## config.mk

```make
export PLATFORM = asap7
export DESIGN_NAME = spi_accel_responder
export DESIGN_NICKNAME = d
export VERILOG_FILES = /design/src/rtl/spi_accel_responder.sv
export SDC_FILE = /design/constraint.sdc
export NUM_CORES = 1
export LEC_CHECK = 0
export BUFFER_PORTS_ARGS = -buffer_cell BUFx2_ASAP7_75t_R
export CAP_MARGIN = 10
export CELL_PAD_IN_SITES_DETAIL_PLACEMENT = 1
export CELL_PAD_IN_SITES_GLOBAL_PLACEMENT = 1
export CORE_MARGIN = 1
export CORE_UTILIZATION = 47
export CORNER = BC
export CTS_CLUSTER_DIAMETER = 15
export CTS_CLUSTER_SIZE = 14
export DETAILED_ROUTE_END_ITERATION = 10
export PLACE_DENSITY = 0.88
export SLEW_MARGIN = 20
export SYNTH_ARGS = -nofsm -noshare
export SYNTH_HDL_FRONTEND = slang
export SYNTH_SLANG_ARGS = --single-unit
```

## constraint.sdc

```tcl
# times in ps, capacitances in fF
create_clock -name Clk -period 320 [get_ports Clk]
set_clock_uncertainty 10 [all_clocks]
set_input_delay 16 -clock Clk [delete_from_list [all_inputs] [get_ports Clk]]
set_output_delay 16 -clock Clk [all_outputs]
set_load 1 [all_outputs]
```

## src/rtl/spi_accel_responder.sv

```systemverilog
// spi_accel_responder
//   SPI mode-3 responder that looks like a 3-axis accelerometer register map:
//   a 64 x 8 register file. 0x00 reads as Device_ID. 0x31 is DATA_FORMAT.
//   0x32..0x37 hold an X/Y/Z snapshot that is taken when a transaction starts.
//
// Ports
//   Clk, nReset          system clock (rising edge), async active-low reset
//   X, Y, Z              fabric samples served as 0x32..0x37 (LSB first)
//   nCS, SClk, SDI       SPI inputs, asynchronous to Clk
//   SDO                  SPI output, updated on synchronised SClk falling edges
//   Wr_Valid             one-Clk pulse per accepted register write
//   Wr_Address, Wr_Data  address and data of that write
//   Data_Format          live copy of register 0x31
module spi_accel_responder #(
    parameter logic [7:0] Device_ID    = 8'hE5,
    parameter logic [7:0] Format_Reset = 8'h00
) (
    input  logic        Clk,
    input  logic        nReset,
    input  logic [15:0] X,
    input  logic [15:0] Y,
    input  logic [15:0] Z,
    input  logic        nCS,
    input  logic        SClk,
    input  logic        SDI,
    output logic        SDO,
    output logic        Wr_Valid,
    output logic [5:0]  Wr_Address,
    output logic [7:0]  Wr_Data,
    output logic [7:0]  Data_Format
);

    localparam logic [5:0] ADDR_FMT = 6'h31;

    typedef enum logic [1:0] {S_IDLE, S_COMMAND, S_DATA} state_e;

    state_e      state_q, state_d;

    // Synchronisers: [1] is the synchronised value, [2] its previous copy.
    logic [2:0]  ncs_q;
    logic [2:0]  sclk_q;
    logic [1:0]  sdi_q;

    logic [7:0]  regs_q [64];
    logic [7:0]  rx_q;
    logic [7:0]  tx_q;
    logic [2:0]  bit_cnt_q;
    logic [5:0]  addr_q;
    logic        mb_q;
    logic        rnw_q;

    logic        ncs_fall, ncs_rise, sclk_rise, sclk_fall, sdi_s;
    logic        snap_en, cmd_done, data_done, shift_en, drive_en, sdo_idle;
    logic [7:0]  rx_byte;
    logic [5:0]  addr_next, rd_addr;
    logic [7:0]  rd_val;
    logic        wr_ok, load_rd;

    // nCS synchroniser resets low so that a reset released in the middle of a
    // transaction (nCS still low) does not look like a new falling edge; the
    // next real falling edge starts fresh.
    always_ff @(posedge Clk or negedge nReset) begin
        if (!nReset) begin
            ncs_q  <= '0;
            sclk_q <= '1;
            sdi_q  <= '0;
        end else begin
            ncs_q  <= {ncs_q[1:0], nCS};
            sclk_q <= {sclk_q[1:0], SClk};
            sdi_q  <= {sdi_q[0], SDI};
        end
    end

    assign ncs_fall  = ~ncs_q[1] &  ncs_q[2];
    assign ncs_rise  =  ncs_q[1] & ~ncs_q[2];
    // SClk edges only count while the synchronised nCS is low.
    assign sclk_rise = ~ncs_q[1] &  sclk_q[1] & ~sclk_q[2];
    assign sclk_fall = ~ncs_q[1] & ~sclk_q[1] &  sclk_q[2];
    assign sdi_s     = sdi_q[1];

    // FSM: state register
    always_ff @(posedge Clk or negedge nReset) begin
        if (!nReset) begin
            state_q <= S_IDLE;
        end else begin
            state_q <= state_d;
        end
    end

    // FSM: next state
    always_comb begin
        state_d = state_q;
        if (ncs_rise) begin
            state_d = S_IDLE;
        end else begin
            case (state_q)
                S_IDLE:    if (ncs_fall) state_d = S_COMMAND;
                S_COMMAND: if (sclk_rise && bit_cnt_q == 3'd7) state_d = S_DATA;
                S_DATA:    state_d = S_DATA;
                default:   state_d = S_IDLE;
            endcase
        end
    end

    // FSM: control strobes
    always_comb begin
        snap_en   = (state_q == S_IDLE) && ncs_fall;
        shift_en  = (state_q != S_IDLE) && sclk_rise;
        cmd_done  = (state_q == S_COMMAND) && sclk_rise && (bit_cnt_q == 3'd7);
        data_done = (state_q == S_DATA) && sclk_rise && (bit_cnt_q == 3'd7);
        drive_en  = (state_q == S_DATA) && sclk_fall;
        sdo_idle  = (state_q != S_DATA) || ncs_rise;
    end

    // Datapath decode
    always_comb begin
        rx_byte   = {rx_q[6:0], sdi_s};
        addr_next = mb_q ? addr_q + 6'd1 : addr_q;   // 6-bit add wraps 0x3F -> 0x00
        rd_addr   = cmd_done ? rx_byte[5:0] : addr_next;
        rd_val    = (rd_addr == '0) ? Device_ID : regs_q[rd_addr];
        wr_ok     = (addr_q != '0) && !((addr_q >= 6'h32) && (addr_q <= 6'h37));
        load_rd   = cmd_done ? rx_byte[7] : rnw_q;
    end

    always_ff @(posedge Clk or negedge nReset) begin
        if (!nReset) begin
            for (int unsigned i = 0; i < 64; i++) begin
                regs_q[i[5:0]] <= '0;
            end
            regs_q[ADDR_FMT] <= Format_Reset;
            rx_q       <= '0;
            tx_q       <= '1;
            bit_cnt_q  <= '0;
            addr_q     <= '0;
            mb_q       <= 1'b0;
            rnw_q      <= 1'b0;
            SDO        <= 1'b1;
            Wr_Valid   <= 1'b0;
            Wr_Address <= '0;
            Wr_Data    <= '0;
        end else begin
            Wr_Valid <= 1'b0;

            if (snap_en) begin
                regs_q[6'h32] <= X[7:0];
                regs_q[6'h33] <= X[15:8];
                regs_q[6'h34] <= Y[7:0];
                regs_q[6'h35] <= Y[15:8];
                regs_q[6'h36] <= Z[7:0];
                regs_q[6'h37] <= Z[15:8];
                bit_cnt_q     <= '0;
            end

            if (shift_en) begin
                rx_q      <= rx_byte;
                bit_cnt_q <= bit_cnt_q + 3'd1;
            end

            if (cmd_done) begin
                rnw_q  <= rx_byte[7];
                mb_q   <= rx_byte[6];
                addr_q <= rx_byte[5:0];
            end

            if (data_done) begin
                if (!rnw_q && wr_ok) begin
                    regs_q[addr_q] <= rx_byte;
                    Wr_Valid       <= 1'b1;
                    Wr_Address     <= addr_q;
                    Wr_Data        <= rx_byte;
                end
                addr_q <= addr_next;
            end

            // Byte boundary reloads the transmit byte; write transactions shift out ones.
            if (cmd_done || data_done) begin
                tx_q <= load_rd ? rd_val : '1;
            end else if (drive_en) begin
                tx_q <= {tx_q[6:0], 1'b1};
            end

            if (sdo_idle) begin
                SDO <= 1'b1;
            end else if (drive_en) begin
                SDO <= tx_q[7];
            end
        end
    end

    assign Data_Format = regs_q[ADDR_FMT];

endmodule

```

## asap7_excerpts/config.mk

```make
# From asap7/config.mk (excerpt)
# The design's config.mk overrides what is set with ?=.
export DONT_USE_CELLS          = *x1p*_ASAP7* *xp*_ASAP7*
export DONT_USE_CELLS          += SDF* ICG*
export IO_PLACER_H             ?= M4
export IO_PLACER_V             ?= M5
export PLACE_DENSITY ?= 0.60
export MIN_ROUTING_LAYER       ?= M2
export MIN_CLK_ROUTING_LAYER   ?= M4
export MAX_ROUTING_LAYER       ?= M7
```

## asap7_excerpts/tech.lef

```lef
# From asap7/lef/asap7_tech_1x_201209.lef (excerpt)
LAYER M2
  TYPE ROUTING ;
  DIRECTION HORIZONTAL ;
  WIDTH 0.018 ;
  PITCH 0.045 0.036 ;
END M2
LAYER M3
  TYPE ROUTING ;
  DIRECTION VERTICAL ;
  PITCH 0.036 ;
  WIDTH 0.018 ;
END M3
LAYER M4
  TYPE ROUTING ;
  DIRECTION HORIZONTAL ;
  PITCH 0.048 ;
  WIDTH 0.024 ;
END M4
LAYER M5
  TYPE ROUTING ;
  DIRECTION VERTICAL ;
  PITCH 0.048 ;
  WIDTH 0.024 ;
END M5
LAYER M6
  TYPE ROUTING ;
  DIRECTION HORIZONTAL ;
  PITCH 0.064 ;
  WIDTH 0.032 ;
END M6
LAYER M7
  TYPE ROUTING ;
  DIRECTION VERTICAL ;
  PITCH 0.064 ;
  WIDTH 0.032 ;
  TYPE ROUTING ;
  DIRECTION VERTICAL ;
END M7
# From asap7/lef/asap7sc7p5t_28_R_1x_220121a.lef (excerpt)
SITE asap7sc7p5t
  CLASS CORE ;
  SIZE 0.054 BY 0.270 ;
END asap7sc7p5t
```

## asap7_excerpts/setRC.tcl

```tcl
# From asap7/setRC.tcl (excerpt)
# Resistance in kohm and capacitance in fF, per um of wire. Final timing uses extracted values instead.
set_layer_rc -layer M2 -resistance 4.62311E-02 -capacitance 1.84542E-01
set_layer_rc -layer M3 -resistance 3.63251E-02 -capacitance 1.53955E-01
set_layer_rc -layer M4 -resistance 2.03083E-02 -capacitance 1.89434E-01
set_layer_rc -layer M5 -resistance 1.93005E-02 -capacitance 1.71593E-01
set_layer_rc -layer M6 -resistance 1.18619E-02 -capacitance 1.76146E-01
set_layer_rc -layer M7 -resistance 1.25311E-02 -capacitance 1.47030E-01
set_wire_rc -signal -resistance 3.23151E-02 -capacitance 1.73323E-01
set_wire_rc -clock -resistance 5.13971E-02 -capacitance 1.44549E-01
```

## asap7_excerpts/cells.lib

```liberty
/* Parts of the Liberty data used for synthesis and timing (excerpt, values as in the source).
   Cells: for some kinds of gate, the type with the most instances after synthesis of the first run.
   Some cells of the worst setup path after synthesis of the first run are included. Some of that
   path's arcs have their delay table, in full. All files have the units and conditions of the
   first. Other cells, attributes and tables are omitted. */
/* asap7/lib/NLDM/asap7sc7p5t_INVBUF_RVT_FF_nldm_220122.lib.gz */
library (asap7sc7p5t_INVBUF_RVT_FF_nldm_211120) {
  delay_model : table_lookup;
  capacitive_load_unit (1,ff);
  leakage_power_unit : "1pW";
  time_unit : "1ps";
  voltage_unit : "1V";
  nom_temperature : 0;
  nom_voltage : 0.77;
  operating_conditions (PVT_0P77V_0C) {
    process : 1;
    temperature : 0;
    voltage : 0.77;
  }
  lu_table_template (delay_template_7x7_x1) {
    variable_1 : input_net_transition;
    variable_2 : total_output_net_capacitance;
  }
  cell (BUFx2_ASAP7_75t_R) {
    area : 0.0729;
    leakage_power () {
      value : 86.9786;
    }
    pin (Y) {
      direction : output;
      function : "A";
      max_capacitance : 92.16;
      timing () {
        related_pin : "A";
        timing_sense : positive_unate;
        timing_type : combinational;
        cell_fall (delay_template_7x7_x1) {
          index_1 ("5, 10, 20, 40, 80, 160, 320");
          index_2 ("1.44, 2.88, 5.76, 11.52, 23.04, 46.08, 92.16");
          values ( \
            "13.3951, 15.6055, 19.421, 26.363, 39.8217, 66.6058, 120.096", \
            "15.033, 17.2451, 21.0313, 27.9712, 41.4448, 68.2199, 121.71", \
            "18.1586, 20.3794, 24.1683, 31.066, 44.5322, 71.325, 124.821", \
            "22.9131, 25.2633, 29.1814, 36.1697, 49.6531, 76.4239, 129.922", \
            "29.5341, 32.0679, 36.0939, 43.2757, 56.7233, 83.4518, 136.725", \
            "38.7051, 41.5085, 45.8997, 53.2235, 66.7106, 93.3994, 146.873", \
            "51.8613, 55.0698, 59.9474, 67.7138, 81.4166, 108.192, 161.789" \
          );
        }
      }
    }
    pin (A) {
      direction : input;
      capacitance : 0.577042;
      rise_capacitance : 0.577042;
      fall_capacitance : 0.576706;
    }
  }
}
/* asap7/lib/NLDM/asap7sc7p5t_OA_RVT_FF_nldm_211120.lib.gz */
library (asap7sc7p5t_OA_RVT_FF_nldm_211120) {
  lu_table_template (delay_template_7x7_x1) {
    variable_1 : input_net_transition;
    variable_2 : total_output_net_capacitance;
  }
  cell (OA21x2_ASAP7_75t_R) {
    area : 0.10206;
    leakage_power () {
      value : 118.393;
    }
    pin (Y) {
      direction : output;
      function : "(A1 * B) + (A2 * B)";
      max_capacitance : 92.16;
    }
    pin (A1) {
      direction : input;
      capacitance : 0.618357;
      rise_capacitance : 0.61012;
      fall_capacitance : 0.618357;
    }
    pin (A2) {
      direction : input;
      capacitance : 0.64849;
      rise_capacitance : 0.64849;
      fall_capacitance : 0.648421;
    }
    pin (B) {
      direction : input;
      capacitance : 0.636321;
      rise_capacitance : 0.636321;
      fall_capacitance : 0.629252;
    }
  }
  cell (OA31x2_ASAP7_75t_R) {
    area : 0.2187;
    pin (Y) {
      direction : output;
      function : "(A1 * B1) + (A2 * B1) + (A3 * B1)";
      max_capacitance : 92.16;
      timing () {
        related_pin : "A1";
        timing_sense : positive_unate;
        timing_type : combinational;
        cell_rise (delay_template_7x7_x1) {
          index_1 ("5, 10, 20, 40, 80, 160, 320");
          index_2 ("1.44, 2.88, 5.76, 11.52, 23.04, 46.08, 92.16");
          values ( \
            "21.0511, 23.8419, 28.512, 36.7296, 52.238, 82.7789, 143.637", \
            "22.3755, 25.1763, 29.8385, 38.0545, 53.5683, 84.1128, 144.973", \
            "25.3348, 28.122, 32.7643, 41.0009, 56.5075, 87.0541, 147.914", \
            "30.8592, 33.5804, 38.0418, 46.3204, 61.8335, 92.373, 153.235", \
            "38.2093, 41.0814, 45.8251, 54.1132, 69.7657, 100.368, 161.205", \
            "48.9583, 52.0288, 56.8919, 65.2259, 80.7966, 111.488, 172.451", \
            "64.2234, 67.7271, 72.8456, 81.3841, 97.205, 127.558, 188.547" \
          );
        }
      }
    }
    pin (A1) {
      direction : input;
      capacitance : 0.976859;
      rise_capacitance : 0.958731;
      fall_capacitance : 0.976859;
    }
    pin (A2) {
      direction : input;
      capacitance : 0.981166;
      rise_capacitance : 0.965254;
      fall_capacitance : 0.981166;
    }
    pin (A3) {
      direction : input;
      capacitance : 1.15869;
      rise_capacitance : 1.15869;
      fall_capacitance : 1.1571;
    }
    pin (B1) {
      direction : input;
      capacitance : 0.556164;
      rise_capacitance : 0.556164;
      fall_capacitance : 0.54864;
    }
  }
}
/* asap7/lib/NLDM/asap7sc7p5t_SIMPLE_RVT_FF_nldm_211120.lib.gz */
library (asap7sc7p5t_SIMPLE_RVT_FF_nldm_250407) {
  cell (AND3x1_ASAP7_75t_R) {
    area : 0.08748;
    cell_leakage_power : 64.4823;
    leakage_power () {
      value : 64.4823;
    }
    pin (Y) {
      direction : output;
      function : "(A * B * C)";
      max_capacitance : 46.08;
    }
    pin (A) {
      direction : input;
      capacitance : 0.653322;
      rise_capacitance : 0.652422;
      fall_capacitance : 0.653322;
    }
    pin (B) {
      direction : input;
      capacitance : 0.612447;
      rise_capacitance : 0.612447;
      fall_capacitance : 0.601276;
    }
    pin (C) {
      direction : input;
      capacitance : 0.645417;
      rise_capacitance : 0.645417;
      fall_capacitance : 0.633478;
    }
  }
  cell (NAND2x1_ASAP7_75t_R) {
    area : 0.08748;
    cell_leakage_power : 73.0228;
    leakage_power () {
      value : 73.0228;
    }
    pin (Y) {
      direction : output;
      function : "(!A) + (!B)";
      max_capacitance : 46.08;
    }
    pin (A) {
      direction : input;
      capacitance : 1.07898;
      rise_capacitance : 1.07898;
      fall_capacitance : 1.04531;
    }
    pin (B) {
      direction : input;
      capacitance : 1.08055;
      rise_capacitance : 1.07894;
      fall_capacitance : 1.08055;
    }
  }
}
/* asap7/lib/NLDM/asap7sc7p5t_SEQ_RVT_FF_nldm_220123.lib */
library (asap7sc7p5t_SEQ_RVT_FF_nldm_220123) {
  cell (DFFASRHQNx1_ASAP7_75t_R) {
    area : 0.37908;
    leakage_power () {
      value : 190.671;
    }
    pin (QN) {
      direction : output;
      function : "IQN";
      max_capacitance : 46.08;
    }
    pin (CLK) {
      direction : input;
      capacitance : 0.503152;
      rise_capacitance : 0.503152;
      fall_capacitance : 0.502958;
    }
    pin (D) {
      direction : input;
      capacitance : 0.623429;
      rise_capacitance : 0.623429;
      fall_capacitance : 0.620511;
    }
    pin (RESETN) {
      direction : input;
      capacitance : 0.802909;
      rise_capacitance : 0.802909;
      fall_capacitance : 0.800303;
    }
    pin (SETN) {
      direction : input;
      capacitance : 1.16446;
      rise_capacitance : 1.16211;
      fall_capacitance : 1.16446;
    }
    ff (IQN,IQNN) {
      clear : "!SETN";
      clocked_on : "CLK";
      next_state : "!D";
      preset : "!RESETN";
    }
  }
}
```

[Cells and area after synthesis of the first run, for the excerpt's cell types]
Instances and area
  DFFASRHQNx1: number 556, area 210.768 µm²
  NAND2x1: number 464, area 40.591 µm²
  OA21x2: number 439, area 44.804 µm²
  BUFx2: number 265, area 19.318 µm²
  AND3x1: number 257, area 22.482 µm²
  OA31x2: number 3, area 0.656 µm²
  other types (32): number 971, area 98.400 µm²
  all cells: number 2955, area 437.021 µm²

[Worst setup path after synthesis of the first run, arc by arc]
No wires, ideal clock.
Start of the path
  path type: reg-to-reg
  clock arrival at the launching flip-flop: 0.0 ps
Arcs
  DFFASRHQNx1: pins CLK->QN, edges rise->fall, input slew 0.0 ps, fanout 6, output load 4.91 fF, arc delay 52.0 ps, output arrival 52.0 ps
  OR4x1: pins A->Y, edges fall->fall, input slew 36.4 ps, fanout 5, output load 3.45 fF, arc delay 38.8 ps, output arrival 90.8 ps
  OR2x2: pins B->Y, edges fall->fall, input slew 23.9 ps, fanout 4, output load 3.00 fF, arc delay 24.3 ps, output arrival 115.0 ps
  NOR2x1: pins B->Y, edges fall->rise, input slew 12.1 ps, fanout 3, output load 2.13 fF, arc delay 11.9 ps, output arrival 126.9 ps
  XNOR2x2: pins B->Y, edges rise->fall, input slew 17.2 ps, fanout 1, output load 0.63 fF, arc delay 25.7 ps, output arrival 152.6 ps
  AO21x1: pins A2->Y, edges fall->fall, input slew 6.7 ps, fanout 1, output load 0.58 fF, arc delay 13.5 ps, output arrival 166.1 ps
  BUFx2: pins A->Y, edges fall->fall, input slew 7.1 ps, fanout 7, output load 6.13 fF, arc delay 20.5 ps, output arrival 186.7 ps
  OR3x1: pins A->Y, edges fall->fall, input slew 18.2 ps, fanout 1, output load 0.58 fF, arc delay 21.0 ps, output arrival 207.7 ps
  BUFx2: pins A->Y, edges fall->fall, input slew 8.1 ps, fanout 9, output load 6.44 fF, arc delay 21.2 ps, output arrival 229.0 ps
  OA33x2: pins B3->Y, edges fall->fall, input slew 18.9 ps, fanout 1, output load 1.28 fF, arc delay 28.1 ps, output arrival 257.1 ps
  NAND3x1: pins C->Y, edges fall->rise, input slew 11.7 ps, fanout 1, output load 0.96 fF, arc delay 13.8 ps, output arrival 270.9 ps
  OA31x2: pins A1->Y, edges rise->rise, input slew 16.4 ps, fanout 1, output load 0.62 fF, arc delay 22.7 ps, output arrival 293.6 ps
End of the path
  arrival time: 293.6 ps
  data required time: 295.3 ps
  slack: 1.7 ps

==> results by group, run 1 <==
Critical path
  – Setup CP Type: reg2reg
  – Buf+Inv Stages, Crit Path: 2
  – Req. time, crit path: 367 ps
  – Worst reg2reg path startpoint: bit_cnt_q[1]$_DFFE_PN0P_
  – Worst Setup SP: bit_cnt_q[1]$_DFFE_PN0P_
  – Crit path top cell by count: OR3x1
  – Critical Path Source Type: register
  – Data arrival, critical path: around 400 ps
  – Critical path's top delay family: simple AND/OR/NAND/NOR gates
  – Crit-path max FO: 30
  – Peak per-stage delay on the critical path: 43 ps
  – Critical path's slowest cell: OA211x2
  – Cell Chain, Critical Path: OR2x2 > OR3x1 > BUFx3 > OR3x1 > AND2x4 > BUFx6f > OA211x2 > OA33x2 > NAND3x2 > OA31x2
  – Endpoint class of the critical path: register

Timing
  – Slack of the critical path: -30.3 ps
  – Max transition margin: 0.462
  – Unrepaired setup endpoints after global routing: true
  – Final period utilization: 1.09
  – F_max: 2850 MHz
  – Final Hold Viols: 0
  – Worst-margin pin slew: 172 ps
  – Max Slew Vio Count: 0
  – Final setup violation count: 25
  – Setup TNS: -218 ps
  – Fin crit period: 350 ps

Clocking
  – Reg clk slew, reported paths: ~12 ps
  – TritonCTS clock tree: built
  – Clock sinks: 556
  – Worst skew pair latency: 80 ps
  – TritonCTS buffer count: 46
  – H-tree depth: 2
  – Max clock buf depth: 3
  – Clock root cell: BUFx8

Floorplanning
  – Die H: 32.5 microns
  – Die Area: between 1000 and 1500 sq um
  – IO Count: 77
  – Die width: around 32 microns
  – Row cnt: 112
  – Initial core utilization: 0.475
  – Core Region: 921 sq um

Flow run
  – Max cap viols: 0

Synth
  – Synth top area cells: DFFASRHQNx1 48%, OA21x2 10%, NAND2x1 9.3%
  – Yosys reg bits: 556
  – Post-synth top area share: 0.482
  – Adder-cell share of the synthesized area: 0
  – Seq/Total Area, Yosys: 0.482
  – Synth cell types: 38
  – Largest family of logic cells by synthesized area: compound AO/OA/AOI/OAI gates
  – Compound-Gate Fraction of Synth Area: 0.253
  – Synth area leader: DFFASRHQNx1
  – XOR/XNOR Fraction of Synth Area: 0.00147
  – Simple logic cell fraction of the synthesized area: 0.202
  – YS warnings: 1
  – Avg Synthesized Cell Area: 0.148 sq um
  – Mapped cell area: ~440 sq um
  – Cells after synthesis: 2955

Finish
  – Final Util: 0.570
  – # diodes: 0
  – Share of cells above drive strength 1: 0.379
  – Area Overhead vs Synth: 20.2%
  – Layout Nets: 3974

Detailed routing
  – Via-per-instance ratio: 8.59
  – Routed Antenna Nets: 0
  – DRC: 0
  – Wire length per cell: 3.41 microns
  – Initial DRC Count: 1244
  – Drt total wl: roughly 14000 microns
  – Vias: 36100
  – First-pass DRT Iterations: 5

GRT
  – Largest net degree at the start of global routing: 80
  – GRT Util Overall: 0.156
  – First-pass GRT wire length: 20600 microns
  – Number of global-route vias before repair: 32200
  – Grt ovf: 0

Place
  – Gp weighted congestion: between 0.6 and 0.7
  – IO Port Bufs: 76
  – Detailed Place HPWL: 8030 microns

Pwr
  – Pwr dens: about 9600 nW/um^2
  – Leakage: 311 nW
  – Peak supply drop: 6.70 mV

Worst hold path
  – Worst hold path class: in2reg
  – Hold_sp: SDI

Status
  – Outcome: finished, violations left
  – Failing checks: negative setup slack
==> kinds of logic after synthesis <==
group,count (synthesis)
compound gates,1010
other cells,1
simple gates,998
buf+inv,386
flops,556
xor+xnor,4
==> cell type report <==
cell class | instances | area (sq um)
clock buffer | 48 | 14.4
multi-input combinational | 2013 | 202
timing repair buffer | 669 | 61.9
inverter | 79 | 3.51
fill | 6178 | 396
tap | 281 | 8.19
tie | 556 | 24.3
clock inverter | 3 | 0.554
sequential | 556 | 211
==> where the power goes <==
part	total (mW)	switching, mW	internal [mW]
sequential	1.73	0.0960	1.63
combinational	0.997	0.685	0.312
clock	2.31	1.03	1.29
==> cell usage after synthesis, drive strengths merged <==
cell type  number
AND3          257
AND2          123
AO211           1
AO21          218
AO22            1
AO33           13
TIEHI           1
XNOR2           4
AOI211         12
NOR2           57
OR4             8
NAND3           4
OAI21          11
BUF           307
OR2            24
AO221         110
NOR3            1
NAND2         465
AOI22           1
AO32            5
OA21          439
AND4            5
DFFASRHQN     556
AOI21          79
OA211          97
OA33           17
AO31            2
INV            79
OA222           1
OR3            49
OA31            3
AND5            5
==> stage by stage <==
step,worst slack (ps),instance area (sq um),power [mW],hold WS (ps),std cells
after floorplan,1.71,461,2.33,-19.8,3510
after detailed placement,-16.3,480,2.56,7.26,3808
after CTS,-18.6,522,4.95,2.95,4190
after global placement,-13.0,480,2.56,7.16,3808
final,-30.3,525,5.04,10.1,4205
after global routing,-31.4,525,5.13,7.25,4205
==> registers in the layout (all words and copies together) (netlist names) <==
signal / flops
regs_q: 496
Data_Format: 8
Wr_Data: 8
tx_q: 8
rx_q: 7
Wr_Address: 6
addr_q: 6
bit_cnt_q: 3
ncs_q: 3
sclk_q: 3
sdi_q: 2
state_q: 2
SDO: 1
Wr_Valid: 1
mb_q: 1
rnw_q: 1
==> worst min-delay path: stages <==
cell	delay, ps
BUFx2	11
BUFx2	12
BUFx2	12
BUFx2	12
BUFx2	12
BUFx2	12
BUFx2	12
BUFx2	12
==> layer usage <==
metal | vias to the layer above | global-route usage | wire length [microns]
M1 | 11700 | - | -
M2 | 20000 | 0.339 | 4030
M3 | 3962 | 0.337 | 7420
M4 | 477 | 0.0379 | 2250
M5 | 4 | 0.0451 | 634
M6 | 0 | 0 | 2
M7 | - | 0 | 0
==> worst paths after layout <==
| check | to | slack (ps) | cells past startpoint |
|---|---|---|---|
| max | tx_q[3]$_DFFE_PN1P_ | -30 | 10 |
| min | sdi_q[0]$_DFF_PN0_ | 10 | 8 |
| max reg2reg | tx_q[3]$_DFFE_PN1P_ | -30 | 10 |
| min reg2reg | sclk_q[1]$_DFF_PN1_ | 22 | 1 |
| max in group asynchronous | SDO$_DFFE_PN1P_ | 137 | 7 |
| min in group asynchronous | regs_q[364]$_DFFE_PN0P_ | 14 | 6 |
==> repair_timing <==
item                                    4_1_cts  5_1_grt
setup buffers                                14        8
hold endpoints to repair                    510        0
hold buffers                                311        0
cloned                                        6        7
pin swaps                                    15       16
resized for setup                            32       41
endpoints found under the setup margin       63      287
==> cell usage in the layout, fill, tap and decap left out, types with 8 or more instances in the layout <==
cell type	netlist	routed
NAND2x1	464	437
AND3x1	257	254
BUFx2	265	391
TIEHIx1	1	556
NAND2x2	1	28
OAI21x1	11	11
AND2x2	123	120
AO33x2	13	13
AO21x1	218	217
BUFx16f	0	42
AO221x1	110	110
BUFx6f	5	109
BUFx12f	0	13
OA21x2	439	439
NOR2x1	57	56
INVx1	76	76
BUFx3	33	142
OR4x1	8	8
AOI211x1	12	12
DFFASRHQNx1	556	556
OA33x2	17	17
OA211x2	97	97
OR2x2	24	24
OR3x1	49	47
AOI21x1	79	79
Note: power is estimated with default switching activity, not from simulation.
==> run 2, diff against run 1 <==
--- a/config.mk
+++ b/config.mk
@@ -5,17 +5,18 @@
 export SDC_FILE = /design/constraint.sdc
 export NUM_CORES = 1
 export LEC_CHECK = 0
+export ABC_AREA = 1
 export BUFFER_PORTS_ARGS = -buffer_cell BUFx2_ASAP7_75t_R
 export CAP_MARGIN = 10
 export CELL_PAD_IN_SITES_DETAIL_PLACEMENT = 1
 export CELL_PAD_IN_SITES_GLOBAL_PLACEMENT = 1
 export CORE_MARGIN = 1
-export CORE_UTILIZATION = 47
+export CORE_UTILIZATION = 46
 export CORNER = BC
 export CTS_CLUSTER_DIAMETER = 15
 export CTS_CLUSTER_SIZE = 14
 export DETAILED_ROUTE_END_ITERATION = 10
-export PLACE_DENSITY = 0.88
+export PLACE_DENSITY = 0.87
 export SLEW_MARGIN = 20
 export SYNTH_ARGS = -nofsm -noshare
 export SYNTH_HDL_FRONTEND = slang
==> results by group, run 2 <==
Status
  – Outcome: finished, violations left (unchanged)
  – Failing checks: negative setup slack (unchanged)

Finish
  – Layout Nets: 4521 (was 3974)
  – Share of cells above drive strength 1: 0.192 (was 0.379)
  – Commonest non-fill, non-tap cell in the layout: AO21x1
  – Multi-input logic area: 217 sq um (was 202 sq um)
  – Highest-count cells in the layout ignoring fill and taps: 592 x AO21x1, 556 x DFFASRHQNx1, 556 x TIEHIx1 (was 556 x DFFASRHQNx1, 556 x TIEHIx1, 439 x OA21x2)
  – Reg area: 211 sq um (unchanged)
  – Non-Filler Instances: 4763 (was 4205)
  – Area Overhead vs Synth: 19.5% (was 20.2%)
  – Number of flip-flops under the largest register name: 496 (unchanged)
  – # diodes: 0 (unchanged)
  – Largest register by flop count: regs_q (unchanged)
  – Number of fill cells: 6915 (was 6178)
  – Final Cell Area: 559 sq um (was 525 sq um)

Timing
  – Slack of the critical path: -29.7 ps (was -30.3 ps)
  – Final period utilization: 1.09 (about the same)
  – Max Slew Vio Count: 0 (unchanged)
  – Final setup violation count: 244 (was 25)
  – Hold_ws: 9.01 ps (was 10.1 ps)
  – Unrepaired setup endpoints after global routing: true (unchanged)
  – F_max: 2860 MHz (was 2850 MHz)
  – Fin crit period: 350 ps (about the same)
  – Max transition margin: 0.238 (was 0.462)
  – Worst-margin pin slew: 244 ps (was 172 ps)
  – Final Hold Viols: 0 (unchanged)

Critical path
  – Crit-path max FO: 20 (was 30)
  – Critical path's slowest cell: DFFASRHQNx1 (was OA211x2)
  – Cell Chain, Critical Path: BUFx3 > NAND2x1 > NOR2x1 > NAND2x2 > BUFx6f > OAI21x1 > NAND2x2 > BUFx6f > BUFx3 > NOR2x1 > AOI211x1 > OAI21x1 > AOI21x1 > OAI21x1 > AOI21x1 > OAI21x1 > NAND2x1 (was OR2x2 > OR3x1 > BUFx3 > OR3x1 > AND2x4 > BUFx6f > OA211x2 > OA33x2 > NAND3x2 > OA31x2)
  – Req. time, crit path: 371 ps (was 367 ps)
  – Buf+Inv Stages, Crit Path: 4 (was 2)
  – Setup CP Type: reg2reg (unchanged)
  – Data arrival, critical path: 401 ps (was 398 ps)
  – Endpoint class of the critical path: register (unchanged)
  – Critical path's top delay family: compound AO/OA/AOI/OAI gates (was simple AND/OR/NAND/NOR gates)
  – Crit path top cell by count: OAI21x1 (was OR3x1)
  – Critical Path Source Type: register (unchanged)
  – Peak per-stage delay on the critical path: 46 ps (was 43 ps)

Clocking
  – Worst skew pair latency: 82 ps (was 80 ps)
  – Max clock buf depth: 3 (unchanged)
  – Reg clk slew, reported paths: 14 ps (was 12 ps)
  – TritonCTS buffer count: 45 (was 46)
  – Clock sinks: 556 (unchanged)
  – H-tree depth: 2 (unchanged)
  – Clock root cell: BUFx8 (unchanged)
  – TritonCTS clock tree: built (unchanged)

Synth
  – Yosys reg bits: 556 (unchanged)
  – Ys async rst share: 1.00 (unchanged)
  – Simple logic cell fraction of the synthesized area: 0.210 (was 0.202)
  – Avg Synthesized Cell Area: 0.133 sq um (was 0.148 sq um)
  – Seq/Total Area, Yosys: 0.451 (was 0.482)
  – Compound-Gate Fraction of Synth Area: 0.246 (was 0.253)
  – Mapped cell area: 468 sq um (was 437 sq um)
  – Synth area leader: DFFASRHQNx1 (unchanged)
  – Adder-cell share of the synthesized area: 0 (unchanged)
  – Synth cell count leaders: 594 x AO21x1, 556 x DFFASRHQNx1, 471 x INVx1 (was 556 x DFFASRHQNx1, 464 x NAND2x1, 439 x OA21x2)
  – XOR/XNOR Fraction of Synth Area: 0.00103 (was 0.00147)
  – Largest family of logic cells by synthesized area: compound AO/OA/AOI/OAI gates (unchanged)
  – Ys flop type: DFFASRHQNx1 (unchanged)
  – Dominant cell by count in the synthesized netlist: AO21x1 (was DFFASRHQNx1)
  – Synth top area cells: DFFASRHQNx1 45%, AO21x1 11%, AND3x1 7.6% (was DFFASRHQNx1 48%, OA21x2 10%, NAND2x1 9.3%)
  – YS warnings: 1 (unchanged)
  – Synth cell types: 34 (was 38)
  – Cells after synthesis: 3514 (was 2955)
  – Post-synth top area share: 0.451 (was 0.482)

Floorplanning
  – Row cnt: 117 (was 112)
  – IO Count: 77 (unchanged)
  – Initial core utilization: 0.465 (was 0.475)
  – Die H: 33.9 microns (was 32.5 microns)
  – Die width: 33.9 microns (was 32.5 microns)
  – Die Area: 1150 sq um (was 1060 sq um)
  – Core Region: 1000 sq um (was 921 sq um)

Detailed routing
  – First-pass DRT Iterations: 7 (was 5)
  – Via-per-instance ratio: 8.30 (was 8.59)
  – Initial DRC Count: 1001 (was 1244)
  – Drt total wl: 16300 microns (was 14300 microns)
  – Routed Antenna Nets: 0 (unchanged)
  – Vias: 39500 (was 36100)
  – DRC: 0 (unchanged)
  – Wire length per cell: 3.42 microns (was 3.41 microns)

Place
  – Placed Instances: 4352 (was 3808)
  – Gp weighted congestion: 0.595 (was 0.612)
  – Area after DPL: 508 sq um (was 480 sq um)
  – IO Port Bufs: 76 (unchanged)
  – Detailed Place HPWL: 8270 microns (was 8030 microns)

Pwr
  – Pwr Total: 5.50 mW (was 5.04 mW)
  – Pwr dens: 9840 nW/um^2 (was 9590 nW/um^2)
  – Leakage: 327 nW (was 311 nW)
  – Peak supply drop: 6.25 mV (was 6.70 mV)

GRT
  – Number of global-route vias before repair: 35400 (was 32200)
  – GRT Util Overall: 0.154 (was 0.156)
  – Largest net degree at the start of global routing: 94 (was 80)
  – First-pass GRT wire length: 21900 microns (was 20600 microns)
  – Grt ovf: 0 (unchanged)

Worst hold path
  – Worst hold path class: in2reg (unchanged)

Flow run
  – Max cap viols: 0 (unchanged)
==> run 2: changes by cell type in the layout (fill, tap and decap cells not counted), sizes merged, moves of 50 or more <==
cell / delta
OR3: -50
OAI21: +214
OA21: -421
NAND2: -149
AO21: +376
AND3: +150
OA211: -94
NOR2: +154
INV: +395
AO221: -104
AOI21: +184
AND2: -50
==> run 2: path summary, 6_finish.rpt <==
| check | startpoint | to | slack (ps) | cells past startpoint |
|---|---|---|---|---|
| worst min-delay path | Z[3] | regs_q[75]$_DFFE_PN0P_ | 9 | 8 |
| worst max-delay path | ncs_q[1]$_DFF_PN0_ | tx_q[5]$_DFFE_PN1P_ | -30 | 17 |
| worst max register to register | ncs_q[1]$_DFF_PN0_ | tx_q[5]$_DFFE_PN1P_ | -30 | 17 |
| min in group asynchronous | nReset | addr_q[3]$_DFFE_PN0P_ | 11 | 6 |
| max in group asynchronous | nReset | regs_q[287]$_DFFE_PN0P_ | 146 | 8 |
| worst min register to register | ncs_q[0]$_DFF_PN0_ | ncs_q[1]$_DFF_PN0_ | 20 | 1 |
==> run 2: metrics by stage <==
| stage | worst slack, ps | util | setup TNS, ps |
|---|---|---|---|
| 6_report | -29.7 | 0.556 | -2195 |
| 5_1_grt | -32.1 | 0.556 | -3713 |
| 4_1_cts | -1.88 | 0.549 | -5.01 |
| 3_5_place_dp | -7.18 | 0.506 | -24.5 |
| 3_3_place_gp | -5.89 | 0.506 | -12.8 |
| 2_1_floorplan | 13.1 | - | 0 |
==> run 2: worst min-delay path: cells and delay by family <==
| family | cells | cell delay [ps] |
|---|---|---|
| compound gates | 1 | 12 |
| simple gates | 1 | 11 |
| buf+inv | 6 | 72 |
==> run 2: report_power, final <==
group / internal, mW / leakage [nW] / switching [mW]
Sequential: 1.73 / 56.1 / 0.126
Combinational: 0.455 / 256 / 0.836
Clock: 1.27 / 14.7 / 1.08
==> run 2: area by class of cell <==
cell class | count | share of cell area
multi-input combinational | 2199 | 0.388
sequential | 556 | 0.377
timing repair buffer | 635 | 0.110
tie | 556 | 0.0435
inverter | 475 | 0.0392
clock buffer | 46 | 0.0251
tap | 293 | 0.0153
clock inverter | 3 | 0.00159
==> run 2: repair_timing <==
| item | in CTS | in global routing |
|---|---|---|
| hold endpoints to repair | 543 | 0 |
| setup buffers | 37 | 20 |
| gates cloned | 9 | 4 |
| hold buffers | 294 | 0 |
| endpoints found under the setup margin | 97 | 255 |
| pin swaps | 26 | 41 |
| resized for setup | 52 | 135 |
==> run 2: layer usage <==
| layer | global-route usage | routed length, microns | share of wire | vias to the layer above |
|---|---|---|---|---|
| M1 | - | - | - | 12800 |
| M2 | 0.320 | 4390 | 0.27 | 21800 |
| M3 | 0.344 | 8580 | 0.53 | 4278 |
| M4 | 0.0348 | 2300 | 0.14 | 646 |
| M5 | 0.0479 | 971 | 0.060 | 26 |
| M6 | 0.00214 | 19 | 0.0012 | 14 |
| M7 | 0.00328 | 53 | 0.0032 | - |
==> run 2: cells by family after synthesis <==
family,after synthesis
and+or+nand+nor,1066
other,1
xor gates and xnor gates,3
DFF,556
buffers and inverters,761
AOI/OAI and AO/OA,1127
==> run 3, diff against run 2 <==
--- a/config.mk
+++ b/config.mk
@@ -5,18 +5,18 @@
 export SDC_FILE = /design/constraint.sdc
 export NUM_CORES = 1
 export LEC_CHECK = 0
-export ABC_AREA = 1
+export ABC_AREA = 0
 export BUFFER_PORTS_ARGS = -buffer_cell BUFx2_ASAP7_75t_R
 export CAP_MARGIN = 10
 export CELL_PAD_IN_SITES_DETAIL_PLACEMENT = 1
 export CELL_PAD_IN_SITES_GLOBAL_PLACEMENT = 1
 export CORE_MARGIN = 1
-export CORE_UTILIZATION = 46
+export CORE_UTILIZATION = 56
 export CORNER = BC
 export CTS_CLUSTER_DIAMETER = 15
 export CTS_CLUSTER_SIZE = 14
 export DETAILED_ROUTE_END_ITERATION = 10
-export PLACE_DENSITY = 0.87
+export PLACE_DENSITY = 0.95
 export SLEW_MARGIN = 20
 export SYNTH_ARGS = -nofsm -noshare
 export SYNTH_HDL_FRONTEND = slang
==> constraint.sdc (replaced) <==
# times in ps, capacitances in fF
create_clock -name Clk -period 438 [get_ports Clk]
set_clock_uncertainty 10 [all_clocks]
set_input_delay 21.9 -clock Clk [delete_from_list [all_inputs] [get_ports Clk]]
set_output_delay 21.9 -clock Clk [all_outputs]
set_load 1 [all_outputs]
==> results by group, run 3 (synthesis gave the netlist of run 1 again) <==
Pwr
  – Leakage: 268 nW (was 327 nW)
  – Peak supply drop: 9.05 mV (was 6.25 mV)
  – Pwr Total: 3.69 mW (was 5.50 mW)
  – Pwr dens: 7420 nW/um^2 (was 9840 nW/um^2)

GRT
  – Grt ovf: 0 (unchanged)
  – Number of global-route vias before repair: 32600 (was 35400)
  – Largest net degree at the start of global routing: 126 (was 94)
  – First-pass GRT wire length: 21700 microns (was 21900 microns)
  – GRT Util Overall: 0.201 (was 0.154)

Timing
  – Fin crit period: 463 ps (was 350 ps)
  – Max Slew Vio Count: 0 (unchanged)
  – Hold_ws: -1.96 ps (was 9.01 ps)
  – Final period utilization: 1.06 (was 1.09)
  – Slack of the critical path: -25.5 ps (was -29.7 ps)
  – Max transition margin: 0.0662 (was 0.238)
  – Final Hold Viols: 1 (was 0)
  – F_max: 2160 MHz (was 2860 MHz)
  – Worst-margin pin slew: 299 ps (was 244 ps)
  – Final setup violation count: 8 (was 244)

Detailed routing
  – Wire length per cell: 4.15 microns (was 3.42 microns)
  – M2 WL: 3760 microns (was 4390 microns)
  – M3 WL post-DR: 8530 microns (was 8580 microns)
  – Via-per-instance ratio: 9.37 (was 8.30)
  – Drt total wl: 16400 microns (was 16300 microns)
  – DRC: 0 (unchanged)
  – WL M4: 2540 microns (was 2300 microns)
  – Routed Antenna Nets: 0 (unchanged)
  – First-pass DRT Iterations: 6 (was 7)
  – Initial DRC Count: 1344 (was 1001)
  – Vias: 37000 (was 39500)

Clocking
  – Reg clk slew, reported paths: 11 ps (was 14 ps)
  – H-tree depth: 2 (unchanged)
  – Max clock buf depth: 3 (unchanged)
  – Clock sinks: 556 (unchanged)
  – Clock root cell: BUFx8 (unchanged)
  – TritonCTS buffer count: 45 (unchanged)
  – Worst skew pair latency: 80 ps (was 82 ps)
  – TritonCTS clock tree: built (unchanged)
  – Post-cts resize count: 0 (was 52)

Finish
  – Highest-count cells in the layout ignoring fill and taps: 556 x DFFASRHQNx1, 556 x TIEHIx1, 463 x NAND2x1 (was 592 x AO21x1, 556 x DFFASRHQNx1, 556 x TIEHIx1)
  – Layout Nets: 3746 (was 4521)
  – Final Cell Area: 497 sq um (was 559 sq um)
  – # diodes: 0 (unchanged)
  – Area Overhead vs Synth: 13.7% (was 19.5%)
  – Number of fill cells: 5383 (was 6915)
  – Share of cells above drive strength 1: 0.331 (was 0.192)
  – Non-Filler Instances: 3952 (was 4763)
  – Number of flip-flops under the largest register name: 496 (unchanged)
  – Largest register by flop count: regs_q (unchanged)

Place
  – Area after DPL: 461 sq um (was 508 sq um)
  – IO Port Bufs: 76 (unchanged)
  – Gp weighted congestion: 0.625 (was 0.595)
  – Detailed Place HPWL: 7630 microns (was 8270 microns)
  – Placed Instances: 3628 (was 4352)

Floorplanning
  – Die width: 29.9 microns (was 33.9 microns)
  – Die H: 29.9 microns (was 33.9 microns)
  – Row cnt: 103 (was 117)
  – Core Region: 775 sq um (was 1000 sq um)
  – Initial core utilization: 0.564 (was 0.465)
  – IO Count: 77 (unchanged)
  – Die Area: 896 sq um (was 1150 sq um)

Flow run
  – Max cap viols: 0 (unchanged)

Critical path
  – Critical Path Source Type: register (unchanged)
  – Setup CP Type: reg2reg (unchanged)
  – Req. time, crit path: 487 ps (was 371 ps)
  – Crit-path max FO: 89 (was 20)
  – Endpoint class of the critical path: register (unchanged)
  – Data arrival, critical path: 513 ps (was 401 ps)

Status
  – Outcome: finished, violations left (unchanged)
  – Failing checks: negative hold slack, negative setup slack (was negative setup slack)

Worst hold path
  – Worst hold path class: in2async (was in2reg)
run 3: changes by cell type in the layout (fill, tap and decap cells not counted), sizes merged, moves of 47 or more:
cell   previous run  this run
NAND2           316       465
AO21            594       218
NOR2            211        57
AO221             6       110
OR3               0        49
OAI21           225        11
AND2             73       123
OA21             18       439
BUF             681       489
OA211             3        97
AOI21           263        79
INV             476        80
AND3            407       257
NAND3            51         4
run 3: final cells by class:
class,count,area [sq um],share of cell area
Clock buffer,46,14.0,0.0282
Clock inverter,2,0.452,0.000910
Inverter,79,3.51,0.00707
Multi-Input combinational cell,2012,199,0.402
Sequential cell,556,211,0.424
Tap cell,258,7.52,0.0151
Tie cell,556,24.3,0.0490
Timing Repair Buffer,443,36.7,0.0739
run 3: layer usage:
layer,global-route usage,share of wire
M2,0.380,0.23
M3,0.438,0.52
M4,0.0533,0.15
M5,0.106,0.081
M6,0.000966,0.0027
M7,0.0128,0.011
run 3: worst max-delay path, cell delays in order, from the launching register on:
cell         delay, ps
DFFASRHQNx1         64
OR3x1               29
AND2x2              21
OAI21x1             19
BUFx24              27
BUFx16f             24
AO22x1              55
OA33x2              29
AND3x1              16
OA222x2             23
AND5x1              18
AOI21x1              9
run 3: report_power, final:
group	internal [mW]	switching, mW	total (mW)
Sequential	1.19	0.0740	1.26
Combinational	0.202	0.507	0.709
Clock	0.915	0.799	1.71
Total	2.31	1.38	3.69
run 3: worst paths after layout:
kind,cells past startpoint,startpoint,slack (ps),to
worst min-delay path,5,nReset,-2,regs_q[43]$_DFFE_PN0P_
worst max-delay path,11,addr_q[1]$_DFFE_PN0P_,-25,tx_q[5]$_DFFE_PN1P_
max in group asynchronous,7,nReset,232,regs_q[449]$_DFFE_PN0P_
worst max register to register,11,addr_q[1]$_DFFE_PN0P_,-25,tx_q[5]$_DFFE_PN1P_
min in group Clk,7,Y[11],8,regs_q[83]$_DFFE_PN0P_
worst min register to register,1,sclk_q[0]$_DFF_PN1_,22,sclk_q[1]$_DFF_PN1_
run 3: repair_timing:
| action | in CTS | in global routing |
|---|---|---|
| endpoints found under the setup margin | 0 | 8 |
| setup buffers | 0 | 13 |
| hold buffers | 261 | 0 |
| endpoints found under the hold margin | 361 | 0 |
run 3: metrics by stage:
step | worst slack, ps | hold slack (ps) | utilization | setup TNS, ps
CTS | 58.0 | 0.143 | 0.639 | 0
global route | -23.1 | 5.48 | 0.641 | -130
global placement | 76.9 | 13.0 | 0.595 | 0
floorplan | 120 | -13.9 | - | 0
detailed placement | 67.0 | 13.1 | 0.595 | 0
finish | -25.5 | -1.96 | 0.641 | -129
